==> src/rtl/decodificador_display.sv <==
`timescale 1ns/1ps
// Four-digit multiplexed 7-segment driver (common anode, active-low) for the MM:SS timer.
// Shadow-latched BCD digits, leading-zero blanking, colon dot and whole-display blink.
module decodificador_display #(
    parameter int SCAN_DIV  = 1000,
    parameter int BLINK_DIV = 125
) (
    input  logic        clock,
    input  logic        resetn,
    input  logic [15:0] digitos,
    input  logic        carregar,
    input  logic        enablen,
    input  logic        apagar_zeros,
    input  logic        pisca,
    input  logic        dois_pontos,
    output logic [6:0]  segmentos,
    output logic [3:0]  anodos,
    output logic        ponto
);
    localparam int PW = $clog2(SCAN_DIV);
    localparam int BW = (BLINK_DIV > 1) ? $clog2(BLINK_DIV) : 1;

    logic [15:0]   shadow;
    logic [PW-1:0] presc;
    logic [1:0]    idx;
    logic [BW-1:0] bcnt;
    logic          fase;

    logic       tick, frame_end, blank_cur;
    logic [3:0] cur;
    logic [6:0] seg_nxt;
    logic [3:0] an_nxt;
    logic       pt_nxt;

    function automatic logic [6:0] decode(input logic [3:0] v);
        case (v)
            4'd0:    decode = 7'b1000000;
            4'd1:    decode = 7'b1111001;
            4'd2:    decode = 7'b0100100;
            4'd3:    decode = 7'b0110000;
            4'd4:    decode = 7'b0011001;
            4'd5:    decode = 7'b0010010;
            4'd6:    decode = 7'b0000010;
            4'd7:    decode = 7'b1111000;
            4'd8:    decode = 7'b0000000;
            4'd9:    decode = 7'b0010000;
            default: decode = 7'b0111111;
        endcase
    endfunction

    assign tick      = (presc == PW'(SCAN_DIV - 1));
    assign frame_end = tick && (idx == 2'd3);
    assign cur       = shadow[{idx, 2'b00} +: 4];
    // Tens-of-minutes blanks on its own zero; units-of-minutes only when both minute digits are zero.
    assign blank_cur = apagar_zeros &&
                       (((idx == 2'd3) && (shadow[15:12] == 4'd0)) ||
                        ((idx == 2'd2) && (shadow[15:8] == 8'd0)));

    always_comb begin
        an_nxt  = 4'b1111;
        seg_nxt = 7'b1111111;
        pt_nxt  = 1'b1;
        if (!(enablen || fase || blank_cur)) begin
            an_nxt  = ~(4'b0001 << idx);
            seg_nxt = decode(cur);
            pt_nxt  = !((idx == 2'd2) && dois_pontos);
        end
    end

    always_ff @(posedge clock or negedge resetn) begin
        if (!resetn) begin
            shadow    <= '0;
            presc     <= '0;
            idx       <= '0;
            bcnt      <= '0;
            fase      <= 1'b0;
            segmentos <= 7'b1111111;
            anodos    <= 4'b1111;
            ponto     <= 1'b1;
        end else begin
            if (carregar) shadow <= digitos;
            presc <= tick ? '0 : presc + PW'(1);
            if (tick) idx <= idx + 2'd1;
            // Blink phase is frozen at the lit phase whenever blinking is off.
            if (!pisca) begin
                bcnt <= '0;
                fase <= 1'b0;
            end else if (frame_end) begin
                if (bcnt == BW'(BLINK_DIV - 1)) begin
                    bcnt <= '0;
                    fase <= ~fase;
                end else begin
                    bcnt <= bcnt + BW'(1);
                end
            end
            segmentos <= seg_nxt;
            anodos    <= an_nxt;
            ponto     <= pt_nxt;
        end
    end
endmodule

==> config.mk <==
export PLATFORM = ihp-sg13g2
export DESIGN_NAME = decodificador_display
export DESIGN_NICKNAME = d
export VERILOG_FILES = /design/src/rtl/decodificador_display.sv
export SDC_FILE = /design/constraint.sdc
export NUM_CORES = 1
export LEC_CHECK = 0
export BUFFER_PORTS_ARGS = -buffer_cell sg13g2_buf_4
export CORE_MARGIN = 24
export CORE_UTILIZATION = 55
export DETAILED_ROUTE_END_ITERATION = 12
export PLACE_DENSITY = 0.84
export SYNTH_ARGS = -nofsm -noshare
export SYNTH_HDL_FRONTEND = slang
export SYNTH_SLANG_ARGS = --single-unit
==> constraint.sdc <==
create_clock -name clock -period 1.4 [get_ports clock]
set_input_delay 0.21 -clock clock [delete_from_list [all_inputs] [get_ports clock]]
set_output_delay 0.21 -clock clock [all_outputs]
set_load 0.02 [all_outputs]
==> results by group, run 1 <==
Power and ir drop
  • Max VDD drop: approximately 0.0061 V
  • Leak pwr: 177.0 nW
  • P per Cell Area: between 500 and 600 nW/um^2

Routing
  • Routed WL: 5.951 mm
  • First DRT Iteration DRCs: 78
  • Vias: 1,526
  • Drt first pass iters: 4
  • Post-route ant nets: 0
  • Residual DRC: 0
  • WL/cell: around 23 um
  • Drt via density: 5.780

Placed design
  • Placed wire-length estimate: 4.758 mm
  • Cells after DPL: 255
  • Port Buffers: 34
  • Routability congestion estimate: roughly 0.52

Global routing
  • Initial antenna violation count: 0
  • Metal3 Use GR: 7.812%
  • GRT Max-Usage Layer: Metal2
  • Vias in the first global route: between 1,500 and 2,000
  • Gr ovfl total: 0
  • GRT Metal2 Usage: between 10% and 20%
  • Largest net degree at the start of global routing: 9
  • Metal4 usage: 0%
  • First-pass GRT wire length: slightly below 10 mm
  • Gr usage total: 4.892%

Timing
  • Actual slew at the worst max-slew pin: approximately 0.32 ns
  • Maximum clock rate: 0.8507 GHz
  • Max-fanout violation count: 0
  • Setup violators final: 0
  • RSZ-0062 raised after global routing: false
  • Period minus WS final: 1.175 ns
  • Clk_skew: ~0.0061 ns
  • Worst slew margin: between 80% and 90%
  • Tcrit/Tclk final: between 80% and 90%
  • Final Hold Vio Count: 0
  • Setup_tns: 0 ns
  • Final Slew Violations: 0

Yosys
  • Most used DFF post-synth: dfrbpq_1
  • Post-Synthesis Cell Area: approximately 4100 sq um
  • Ys Warns: 1
  • Yosys cell types: 31
  • Synthesized Nets: roughly 230
  • Synth Register Bits: 48
  • Seq/Total Area, Yosys: approximately 57%
  • Post-Synthesis Cells: between 200 and 250
  • Syn avg cell area: between 15 and 20 sq um

Clock network
  • Worst-Skew Late Latency: 0.22 ns
  • Clock root cell: buf_4
  • CTS tree: built
  • Post-cts resize count: 0
  • Clk slew on worst S/H paths: around 0.050 ns
  • CTS Buffer Depth: 2
  • Hold-fix buffers, CTS: 0
  • H-tree levels: 3
  • Post CTS Setup Buffer Count: 0
  • TritonCTS buffer count: 9
  • Num Clock Sinks: 48

Setup path
  • Top fanout value on the critical path: 8
  • Critical path's top delay family: flip-flops
  • Worst-case reg-to-reg path depth: 5
  • Crit. End Element: flip-flop
  • Instance count on the critical path: 5
  • Arrival @ worst endpoint: approximately 1.3 ns
  • R2r startpoint: idx[0]$_DFFE_PN0P_
  • Critical Path Max Stage Delay: between 0.2 and 0.3 ns
  • CP Class: flip-flop to flip-flop
  • CP cell instances: buf_1, mux4_1, buf_1, and2_1, nor4_1
  • Worst EP required: around 1.5 ns
  • Crit path launch: idx[0]$_DFFE_PN0P_
  • Startpoint Class: flip-flop
  • Worst Path Buf+Inv: 2
  • Most frequent CP cell: buf_1
  • Slowest-stage cell, CP: dfrbpq_1

Finish
  • Nets@finish: about 290
  • Share of layout cells above drive strength 1: a little under a fifth
  • Final std cells w/o fill: between 200 and 300
  • Fillers: around 350
  • Synth-to-Final Area Change: 16.18%
  • Antenna Cells: 0

Min path
  • Start point of the worst hold path: enablen
  • HP Class: input pin to flip-flop
  • Hold Path Stages: 2

Floorplanning
  • Initial Utilization: 57.44%
  • Die Y: between 100 and 150 um
  • N_taps: 0
  • Die W: around 130 um
  • Core area: slightly above 7000 sq um
  • Die ar.: 18,060 sq um
  • FP Rows: 22
  • Ports: 35

Outcome
  • Outcome: completed

Flow run
  • MaxCap Viol Count: 0
-- final timing paths --
kind / endpoint / slack, ns
min reg2reg: presc[0]$_DFF_PN0_ / 0.28
max: segmentos[4]$_DFF_PN1_ / 0.22
max reg2reg: segmentos[4]$_DFF_PN1_ / 0.22
min: anodos[0]$_DFF_PN1_ / 0.13
max in group asynchronous: presc[4]$_DFF_PN0_ / 0.79
min in group asynchronous: shadow[7]$_DFFE_PN0P_ / 0.19
-- per-layer routing --
| metal | vias up | share of wire, % | wire length (um) |
|---|---|---|---|
| Metal4 | 0 | 1.1 | 68 |
| Metal2 | 654 | 54 | 3213 |
| Metal3 | 13 | 45 | 2670 |
| Metal1 | 859 | - | - |
| Metal5 | - | 0 | 0 |
-- area by class of cell --
| class | instances | area, sq um | area share (%) |
|---|---|---|---|
| Inverter | 21 | 114.3 | 2.397 |
| Timing Repair Buffer | 53 | 640.5 | 13.43 |
| Sequential cell | 48 | 2351 | 49.32 |
| Clock buffer | 9 | 130.6 | 2.740 |
| Multi-Input combinational cell | 133 | 1531 | 32.12 |
-- metrics by stage --
step	hold WS (ns)	total power, W	setup WS [ns]	cell area (sq um)	util, %
floorplan	0.2575	0.002057	0.3726	4104	-
CTS	0.1210	0.002667	0.2261	4768	66.73
detailed placement	0.2737	0.002165	0.2359	4638	64.91
global placement	0.2674	0.002158	0.2859	4638	64.91
finish	0.1300	0.002648	0.2246	4768	66.73
global route	0.1159	0.002740	0.1155	4768	66.73
-- kinds of logic (layout without fill, tap and decap cells) --
kind of cell	count (synthesis)	in the layout	synth area share (%)
XOR/XNOR	12	12	4.244
AND/OR/NAND/NOR	75	75	16.49
multiplexers	19	19	10.34
buffers and inverters	29	83	5.393
AO/OA/AOI/OAI	27	27	6.233
flip-flops	48	48	57.29
-- report_power, final --
group | switching [W] | total [W] | internal (W)
Clock | 0.000271 | 0.000508 | 0.000236
Combinational | 0.0000978 | 0.000214 | 0.000117
Sequential | 0.0000228 | 0.00193 | 0.00190
-- sequential cells by signal, summed over array words and instances (netlist names) --
signal     cells
ponto          1
shadow        16
presc         10
bcnt           7
idx            2
segmentos      7
fase           1
anodos         4
-- worst register-to-register path: stages (launching register included) --
cell,delay (ns)
dfrbpq_1,0.29
buf_1,0.14
mux4_1,0.27
buf_1,0.12
and2_1,0.08
nor4_1,0.13
-- Yosys cell counts, types with 2 or more instances --
| cell | n | share of area [%] |
|---|---|---|
| a21oi_1 | 9 | 2.0 |
| a221oi_1 | 2 | 0.71 |
| and2_1 | 4 | 0.88 |
| and3_1 | 2 | 0.62 |
| buf_1 | 3 | 0.53 |
| buf_4 | 2 | 0.71 |
| buf_8 | 2 | 1.1 |
| dfrbpq_1 | 48 | 57 |
| inv_1 | 21 | 2.8 |
| mux2_1 | 15 | 6.6 |
| mux4_1 | 4 | 3.7 |
| nand2_1 | 14 | 2.5 |
| nand2b_1 | 5 | 1.1 |
| nand3_1 | 6 | 1.3 |
| nand4_1 | 2 | 0.53 |
| nor2_1 | 19 | 3.4 |
| nor2b_1 | 4 | 0.88 |
| nor3_1 | 5 | 1.1 |
| nor4_1 | 4 | 1.1 |
| o21ai_1 | 16 | 3.5 |
| or2_1 | 3 | 0.66 |
| xnor2_1 | 7 | 2.5 |
| xor2_1 | 5 | 1.8 |
-- cells in the final DEF, fill, tap and decap left out, drive strengths merged --
cell type	synthesis	routed
dfrbpq	48	48
inv	21	21
mux2	15	15
and4	2	2
nand2	15	15
nand4	2	2
and3	3	3
or4	1	1
nand3	6	6
mux4	4	4
or2	4	4
nor3	5	5
a221oi	2	2
nor4	5	5
nor2b	4	4
o21ai	16	16
a21oi	9	9
nor2	19	19
buf	8	62
and2	4	4
nand2b	5	5
xnor2	7	7
xor2	5	5
No activity file was read; power rests on OpenSTA's default activity.
==> run 2: changes to the inputs <==
==> constraint.sdc (replaced) <==
create_clock -name clock -period 1.1 [get_ports clock]
set_input_delay 0.165 -clock clock [delete_from_list [all_inputs] [get_ports clock]]
set_output_delay 0.165 -clock clock [all_outputs]
set_load 0.02 [all_outputs]
==> run 2 against run 1 <==
Compared with the run above:
- combinational power is 32% higher
- core utilization is 1.9 points higher
- wire length rose by 3.0%
- clock power is 26% higher
- worst hold slack worse by 0.046 ns
- global-route usage about the same
- cell count rose by 5.3%
- setup slack worse by 0.18 ns
- critical endpoint is now bcnt[3]$_DFFE_PN0P_
==> results by group, run 2 (synthesis results as in run 1) <==
Setup path
  • CP Class: flip-flop to flip-flop
  • Worst-case reg-to-reg path depth: 5 (unchanged)
  • Worst r2r dst: bcnt[3]$_DFFE_PN0P_
  • Crit. End Element: flip-flop
  • Flop2flop setup slack: 0.05 ns (-0.18 ns)
  • Worst EP required: 1.20 ns (-0.28 ns)
  • Arrival @ worst endpoint: 1.15 ns (-0.10 ns)
  • Startpoint Class: flip-flop
  • R2r startpoint: presc[6]$_DFF_PN0_
  • Top fanout value on the critical path: 6 (-2)

Floorplanning
  • N_taps: 0 (unchanged)
  • Die Y: 134.4 um (unchanged)
  • FP Rows: 22 (unchanged)
  • Die W: 134.4 um (unchanged)
  • Ports: 35 (unchanged)
  • Core area: 7145 sq um (unchanged)
  • Die ar.: 18,060 sq um (unchanged)
  • Initial Utilization: 57.44% (unchanged)

Finish
  • Largest reg by FF count: shadow
  • Antenna Cells: 0 (unchanged)
  • Max reg flops: 16 (unchanged)
  • Multi-input gate area: 1540 sq um (+0.59%)
  • Share of layout cells above drive strength 1: 23.38% (+4.4 points)
  • Commonest non-fill, non-tap cell in the layout: buf_4
  • FF/Latch Area: 2362 sq um (+0.46%)
  • Synth-to-Final Area Change: 19.45%
  • Biggest regs: shadow: 16 flops, presc: 10 flops
  • Commonest cells after routing, fill and taps aside: 44 x buf_4, 42 x dfrbpq_1, 25 x buf_1
  • Nets@finish: 303 (+4.8%)
  • Post-Layout Inst Area: 4903 sq um (+2.8%)
  • Fillers: 322 (-6.9%)

Timing
  • Setup violators final: 0 (unchanged)
  • Actual slew at the worst max-slew pin: 0.2092 ns (-0.1119 ns)
  • Maximum clock rate: 0.9519 GHz (+12%)
  • Min setup slack post-route: 0.04942 ns (-0.1751 ns)
  • Tcrit/Tclk final: 95.51% (+12 points)
  • Max-fanout violation count: 0 (unchanged)
  • Worst slew margin: 91.66% (+4.5 points)
  • Period minus WS final: 1.051 ns (-0.1249 ns)
  • WHS: 0.08398 ns (-0.04602 ns)
  • Final Slew Violations: 0 (unchanged)
  • Clk_skew: 0.004198 ns (-0.001853 ns)
  • Final Hold Vio Count: 0 (unchanged)

Global routing
  • First-pass GRT wire length: 9.828 mm (+0.30%)
  • Gr usage total: 4.920% (+0.028 points)
  • Metal3 Use GR: 7.712% (-0.099 points)
  • GRT Max-Usage Layer: Metal2
  • Largest net degree at the start of global routing: 9 (unchanged)
  • GRT Metal2 Usage: 12.53% (+0.26 points)
  • Initial antenna violation count: 0 (unchanged)
  • Vias in the first global route: 1,630 (+1.2%)
  • Metal4 usage: 0% (unchanged)
  • Gr ovfl total: 0 (unchanged)

Outcome
  • Outcome: completed

Placed design
  • Dpl cell area: 4703 sq um (+1.4%)
  • Placed wire-length estimate: 4.882 mm (+2.6%)
  • Setup WS pre-CTS: -0.03563 ns (-0.2715 ns)
  • Routability congestion estimate: 0.5160 (about the same)
  • Port Buffers: 34 (unchanged)

Power and ir drop
  • Max VDD drop: 0.004304 V (-29%)
  • Leak pwr: 174.5 nW (-1.4%)
  • Power Total: 0.003379 W (+28%)
  • P per Cell Area: 689.3 nW/um^2 (+24%)

Routing
  • Routed WL: 6.131 mm (+3.0%)
  • Drt via density: 5.906 (+2.2%)
  • Vias: 1,642 (+7.6%)
  • Post-route ant nets: 0 (unchanged)
  • Drt first pass iters: 4 (unchanged)
  • Residual DRC: 0 (unchanged)
  • Metal2 Wirelength: 3.234 mm (+0.65%)
  • Metal3 wire len: 2.742 mm (+2.7%)
  • WL/cell: 22.05 um (-2.2%)
  • Metal4 Wirelength: 153 um (+130%)
  • First DRT Iteration DRCs: 112 (+44%)

Min path
  • Hold Path Stages: 2 (unchanged)
  • Start point of the worst hold path: enablen
  • Hold EP: anodos[1]$_DFF_PN1_
  • HP Class: input pin to flip-flop

Clock network
  • H-tree levels: 3 (unchanged)
  • Clock root cell: buf_4
  • Num Clock Sinks: 48 (unchanged)
  • CTS tree: built
  • Clk slew on worst S/H paths: 0.05 ns (about the same)
  • Worst-Skew Late Latency: 0.22 ns (about the same)
  • CTS Buffer Depth: 2 (unchanged)
  • Hold-fix buffers, CTS: 0 (unchanged)
  • TritonCTS buffer count: 9 (unchanged)

Flow run
  • MaxCap Viol Count: 0 (unchanged)
[run 2: changes by cell type in the layout (fill, tap and decap cells not counted), moves of 6 or more]
cell / before / now
dfrbpq_2: 0 / 6
buf_2: 1 / 7
buf_1: 17 / 25
dfrbpq_1: 48 / 42
[run 2: layout make-up]
type	instances	share of cell area, %
multi-input cells	133	31.42
flip-flops and latches	48	48.19
inverters	21	2.369
clock buffers	9	2.665
repair buffers	67	15.36
[run 2: power by group]
part	total [W]	switching, W	internal, W
Sequential	0.00245	0.0000310	0.00242
Combinational	0.000283	0.000128	0.000155
Clock	0.000642	0.000342	0.000300
Total	0.00338	0.000500	0.00288
[run 2: worst max-delay path by stage]
stage                           startpoint                endpoint  slack, ns  cells past startpoint
floorplan               presc[0]$_DFF_PN0_        fase$_DFFE_PN0P_       0.07                      6
global placement        idx[0]$_DFFE_PN0P_  segmentos[0]$_DFF_PN1_      0.003                      5
detailed placement      idx[0]$_DFFE_PN0P_  segmentos[3]$_DFF_PN1_      -0.04                      6
CTS                     presc[1]$_DFF_PN0_     bcnt[3]$_DFFE_PN0P_       0.02                      5
global route        shadow[15]$_DFFE_PN0P_  segmentos[5]$_DFF_PN1_     -0.008                      6
finish                  presc[6]$_DFF_PN0_     bcnt[3]$_DFFE_PN0P_       0.05                      5
[run 2: through the flow]
| step | setup TNS, ns | std cells | utilization [%] |
|---|---|---|---|
| 2_1_floorplan | 0 | 210 | - |
| 5_1_grt | -0.01284 | 278 | 68.61 |
| 3_5_place_dp | -0.08638 | 264 | 65.82 |
| 3_3_place_gp | 0 | 264 | 65.82 |
| 6_report | 0 | 278 | 68.61 |
| 4_1_cts | 0 | 273 | 67.70 |
[run 2: critical path, cell delays in order (launching register included)]
cell	delay, ns
dfrbpq_2	0.20
and3_1	0.13
and4_2	0.24
nand2_2	0.10
or4_1	0.20
a21oi_1	0.07
[run 2: metal layers]
| metal | vias to the layer above | part of all wire [%] |
|---|---|---|
| Metal3 | 33 | 45 |
| Metal1 | 888 | - |
| Metal5 | - | 0 |
| Metal4 | 0 | 2.5 |
| Metal2 | 721 | 53 |
[run 2: what timing repair did]
| action | 4_1_cts | 5_1_grt |
|---|---|---|
| setup buffers | 0 | 5 |
| pin swaps | 0 | 4 |
| resized for setup | 2 | 11 |
| endpoints found under the setup margin | 8 | 14 |
==> run 3: changes to the inputs <==
--- a/config.mk
+++ b/config.mk
@@ -6,10 +6,11 @@
 export NUM_CORES = 1
 export LEC_CHECK = 0
 export BUFFER_PORTS_ARGS = -buffer_cell sg13g2_buf_4
-export CORE_MARGIN = 24
+export CORE_MARGIN = 22
 export CORE_UTILIZATION = 55
 export DETAILED_ROUTE_END_ITERATION = 12
 export PLACE_DENSITY = 0.84
+export SKIP_CTS_REPAIR_TIMING = 1
 export SYNTH_ARGS = -nofsm -noshare
 export SYNTH_HDL_FRONTEND = slang
 export SYNTH_SLANG_ARGS = --single-unit
==> run 3 against run 2 <==
Compared with the run above:
- clock power barely moved
- cell count rose by 3.2%
- first-iteration DRC count fell by 51%
- die area fell by 5.9%
- power barely moved
- non-clock buffer count rose by 9
- clock skew barely moved
- combinational power rose by 1%
- largest power group unchanged
==> results by group, run 3 (synthesis results as in run 1) <==
Outcome
  • Outcome: completed

Setup path
  • Startpoint Class: flip-flop
  • CP Class: flip-flop to flip-flop
  • Arrival @ worst endpoint: 1.15 ns (about the same)
  • Crit. End Element: flip-flop
  • Worst EP required: 1.20 ns (about the same)
  • Top fanout value on the critical path: 5 (-1)

Power and ir drop
  • Max VDD drop: 0.003433 V (-20%)
  • Net Sw Power: 0.0004962 W (-0.81%)
  • Clock share of power: 19.0% (about the same)
  • Seq pwr share: 72.5% (about the same)
  • Int Pwr: 0.002884 W (+0.16%)
  • Leak pwr: 166.0 nW (-4.9%)
  • Combinational power share: 8.5% (about the same)
  • Switch share: 14.68% (-0.12 points)
  • P per Cell Area: 677.2 nW/um^2 (-1.8%)

Placed design
  • Placed wire-length estimate: 4.863 mm (-0.40%)
  • Cells after DPL: 273 (+3.4%)
  • Port Buffers: 34 (unchanged)
  • Routability congestion estimate: 0.5162 (about the same)

Timing
  • Tcrit/Tclk final: 95.68% (+0.17 points)
  • Final Hold Vio Count: 0 (unchanged)
  • Maximum clock rate: 0.9502 GHz (-0.18%)
  • Max-fanout violation count: 0 (unchanged)
  • Clk_skew: 0.004472 ns (+0.0002746 ns)
  • Final Slew Violations: 0 (unchanged)
  • Period minus WS final: 1.052 ns (+0.001848 ns)
  • Setup violators final: 0 (unchanged)
  • Setup_tns: 0 ns (unchanged)
  • Worst slew margin: 91.32% (-0.34 points)
  • Actual slew at the worst max-slew pin: 0.2177 ns (+0.008520 ns)

Finish
  • Final std cells w/o fill: 287 (+3.2%)
  • Synth-to-Final Area Change: 21.62%
  • Largest reg by FF count: shadow
  • Max reg flops: 16 (unchanged)
  • Commonest cells after routing, fill and taps aside: 44 x buf_4, 43 x dfrbpq_1, 32 x buf_1
  • Utilization after layout: 69.86% (+1.2 points)
  • Antenna Cells: 0 (unchanged)
  • Nets@finish: 312 (+3.0%)
  • Biggest regs: shadow: 16 flops, presc: 10 flops
  • Commonest non-fill, non-tap cell in the layout: buf_4
  • Share of layout cells above drive strength 1: 22.65% (-0.73 points)

Clock network
  • H-tree levels: 3 (unchanged)
  • TritonCTS buffer count: 9 (unchanged)
  • CTS Buffer Depth: 2 (unchanged)
  • Clock root cell: buf_4
  • Clk slew on worst S/H paths: 0.04 ns (about the same)
  • Worst-Skew Late Latency: 0.22 ns (about the same)
  • Num Clock Sinks: 48 (unchanged)
  • CTS tree: built

Global routing
  • Initial antenna violation count: 0 (unchanged)
  • Largest net degree at the start of global routing: 9 (unchanged)
  • Vias in the first global route: 1,659 (+1.8%)
  • Gr usage total: 5.251% (+0.33 points)
  • First-pass GRT wire length: 10.16 mm (+3.4%)
  • Gr ovfl total: 0 (unchanged)

Floorplanning
  • Die ar.: 17,000 sq um (-5.9%)
  • Die W: 130.4 um (-3.0%)
  • N_taps: 0 (unchanged)
  • Die Y: 130.4 um (-3.0%)
  • Ports: 35 (unchanged)
  • FP Rows: 22 (unchanged)
  • Core area: 7145 sq um (unchanged)
  • Initial Utilization: 57.44% (unchanged)

Routing
  • Metal2 Wirelength: 3.506 mm (+8.4%)
  • Drt via density: 5.652 (-4.3%)
  • Residual DRC: 0 (unchanged)
  • Metal4 Wirelength: 105 um (-31%)
  • Routed WL: 6.184 mm (+0.86%)
  • Drt first pass iters: 4 (unchanged)
  • Vias: 1,622 (-1.2%)
  • Post-route ant nets: 0 (unchanged)
  • Metal3 wire len: 2.564 mm (-6.5%)
  • WL/cell: 21.55 um (-2.3%)
  • First DRT Iteration DRCs: 55 (-51%)

Flow run
  • MaxCap Viol Count: 0 (unchanged)

Min path
  • HP Class: input pin to flip-flop
## run 3: final timing paths
path                               startpoint               endpoint  slack, ns  depth (start not counted)
hold reg to reg            presc[2]$_DFF_PN0_     presc[2]$_DFF_PN0_       0.29                          1
max in group asynchronous              resetn    bcnt[5]$_DFFE_PN0P_       0.62                          3
setup / recovery           presc[1]$_DFF_PN0_    bcnt[1]$_DFFE_PN0P_       0.05                          6
hold / removal                    dois_pontos        ponto$_DFF_PN1_       0.09                          2
setup reg to reg           presc[1]$_DFF_PN0_    bcnt[1]$_DFFE_PN0P_       0.05                          6
min in group asynchronous              resetn  shadow[7]$_DFFE_PN0P_       0.12                          1
## run 3: layout make-up
cell class | instances | area [sq um]
sequential | 48 | 2361
fill | 335 | 2154
multi-input combinational | 133 | 1535
timing repair buffer | 76 | 851.0
clock buffer | 9 | 130.6
inverter | 21 | 114.3
## run 3: power groups by stage
stage / Clock (W) / Combinational (W) / Sequential [W]
global route: 0.000730 / 0.000317 / 0.00245
floorplan: 0 / 0.000150 / 0.00247
CTS: 0.000669 / 0.000284 / 0.00245
detailed placement: 0 / 0.000284 / 0.00248
global placement: 0 / 0.000278 / 0.00248
finish: 0.000644 / 0.000287 / 0.00245
## run 3: per-layer routing
| metal | GRT usage [%] | part of all wire [%] |
|---|---|---|
| Metal2 | 13.76 | 57 |
| Metal3 | 7.967 | 41 |
| Metal5 | 0 | 0.13 |
| Metal4 | 0 | 1.7 |
## run 3: per-stage QoR
| stage | total power, W | hold slack [ns] | setup WS (ns) | area, sq um |
|---|---|---|---|---|
| 4_1_cts | 0.003402 | 0.07560 | -0.01217 | 4928 |
| 2_1_floorplan | 0.002618 | 0.2264 | 0.07259 | 4104 |
| 6_report | 0.003380 | 0.08840 | 0.04757 | 4991 |
| 5_1_grt | 0.003499 | 0.06214 | -0.007994 | 4991 |
| 3_3_place_gp | 0.002755 | 0.2707 | 0.06924 | 4797 |
| 3_5_place_dp | 0.002761 | 0.2733 | -0.002093 | 4797 |
## run 3: critical path, cell delays in order (launching register included)
cell and delay, ns:
dfrbpq_2 0.20, and3_2 0.15, and4_2 0.20, buf_2 0.10, nand3_1 0.10, xor2_1 0.12
nor2_1 0.06
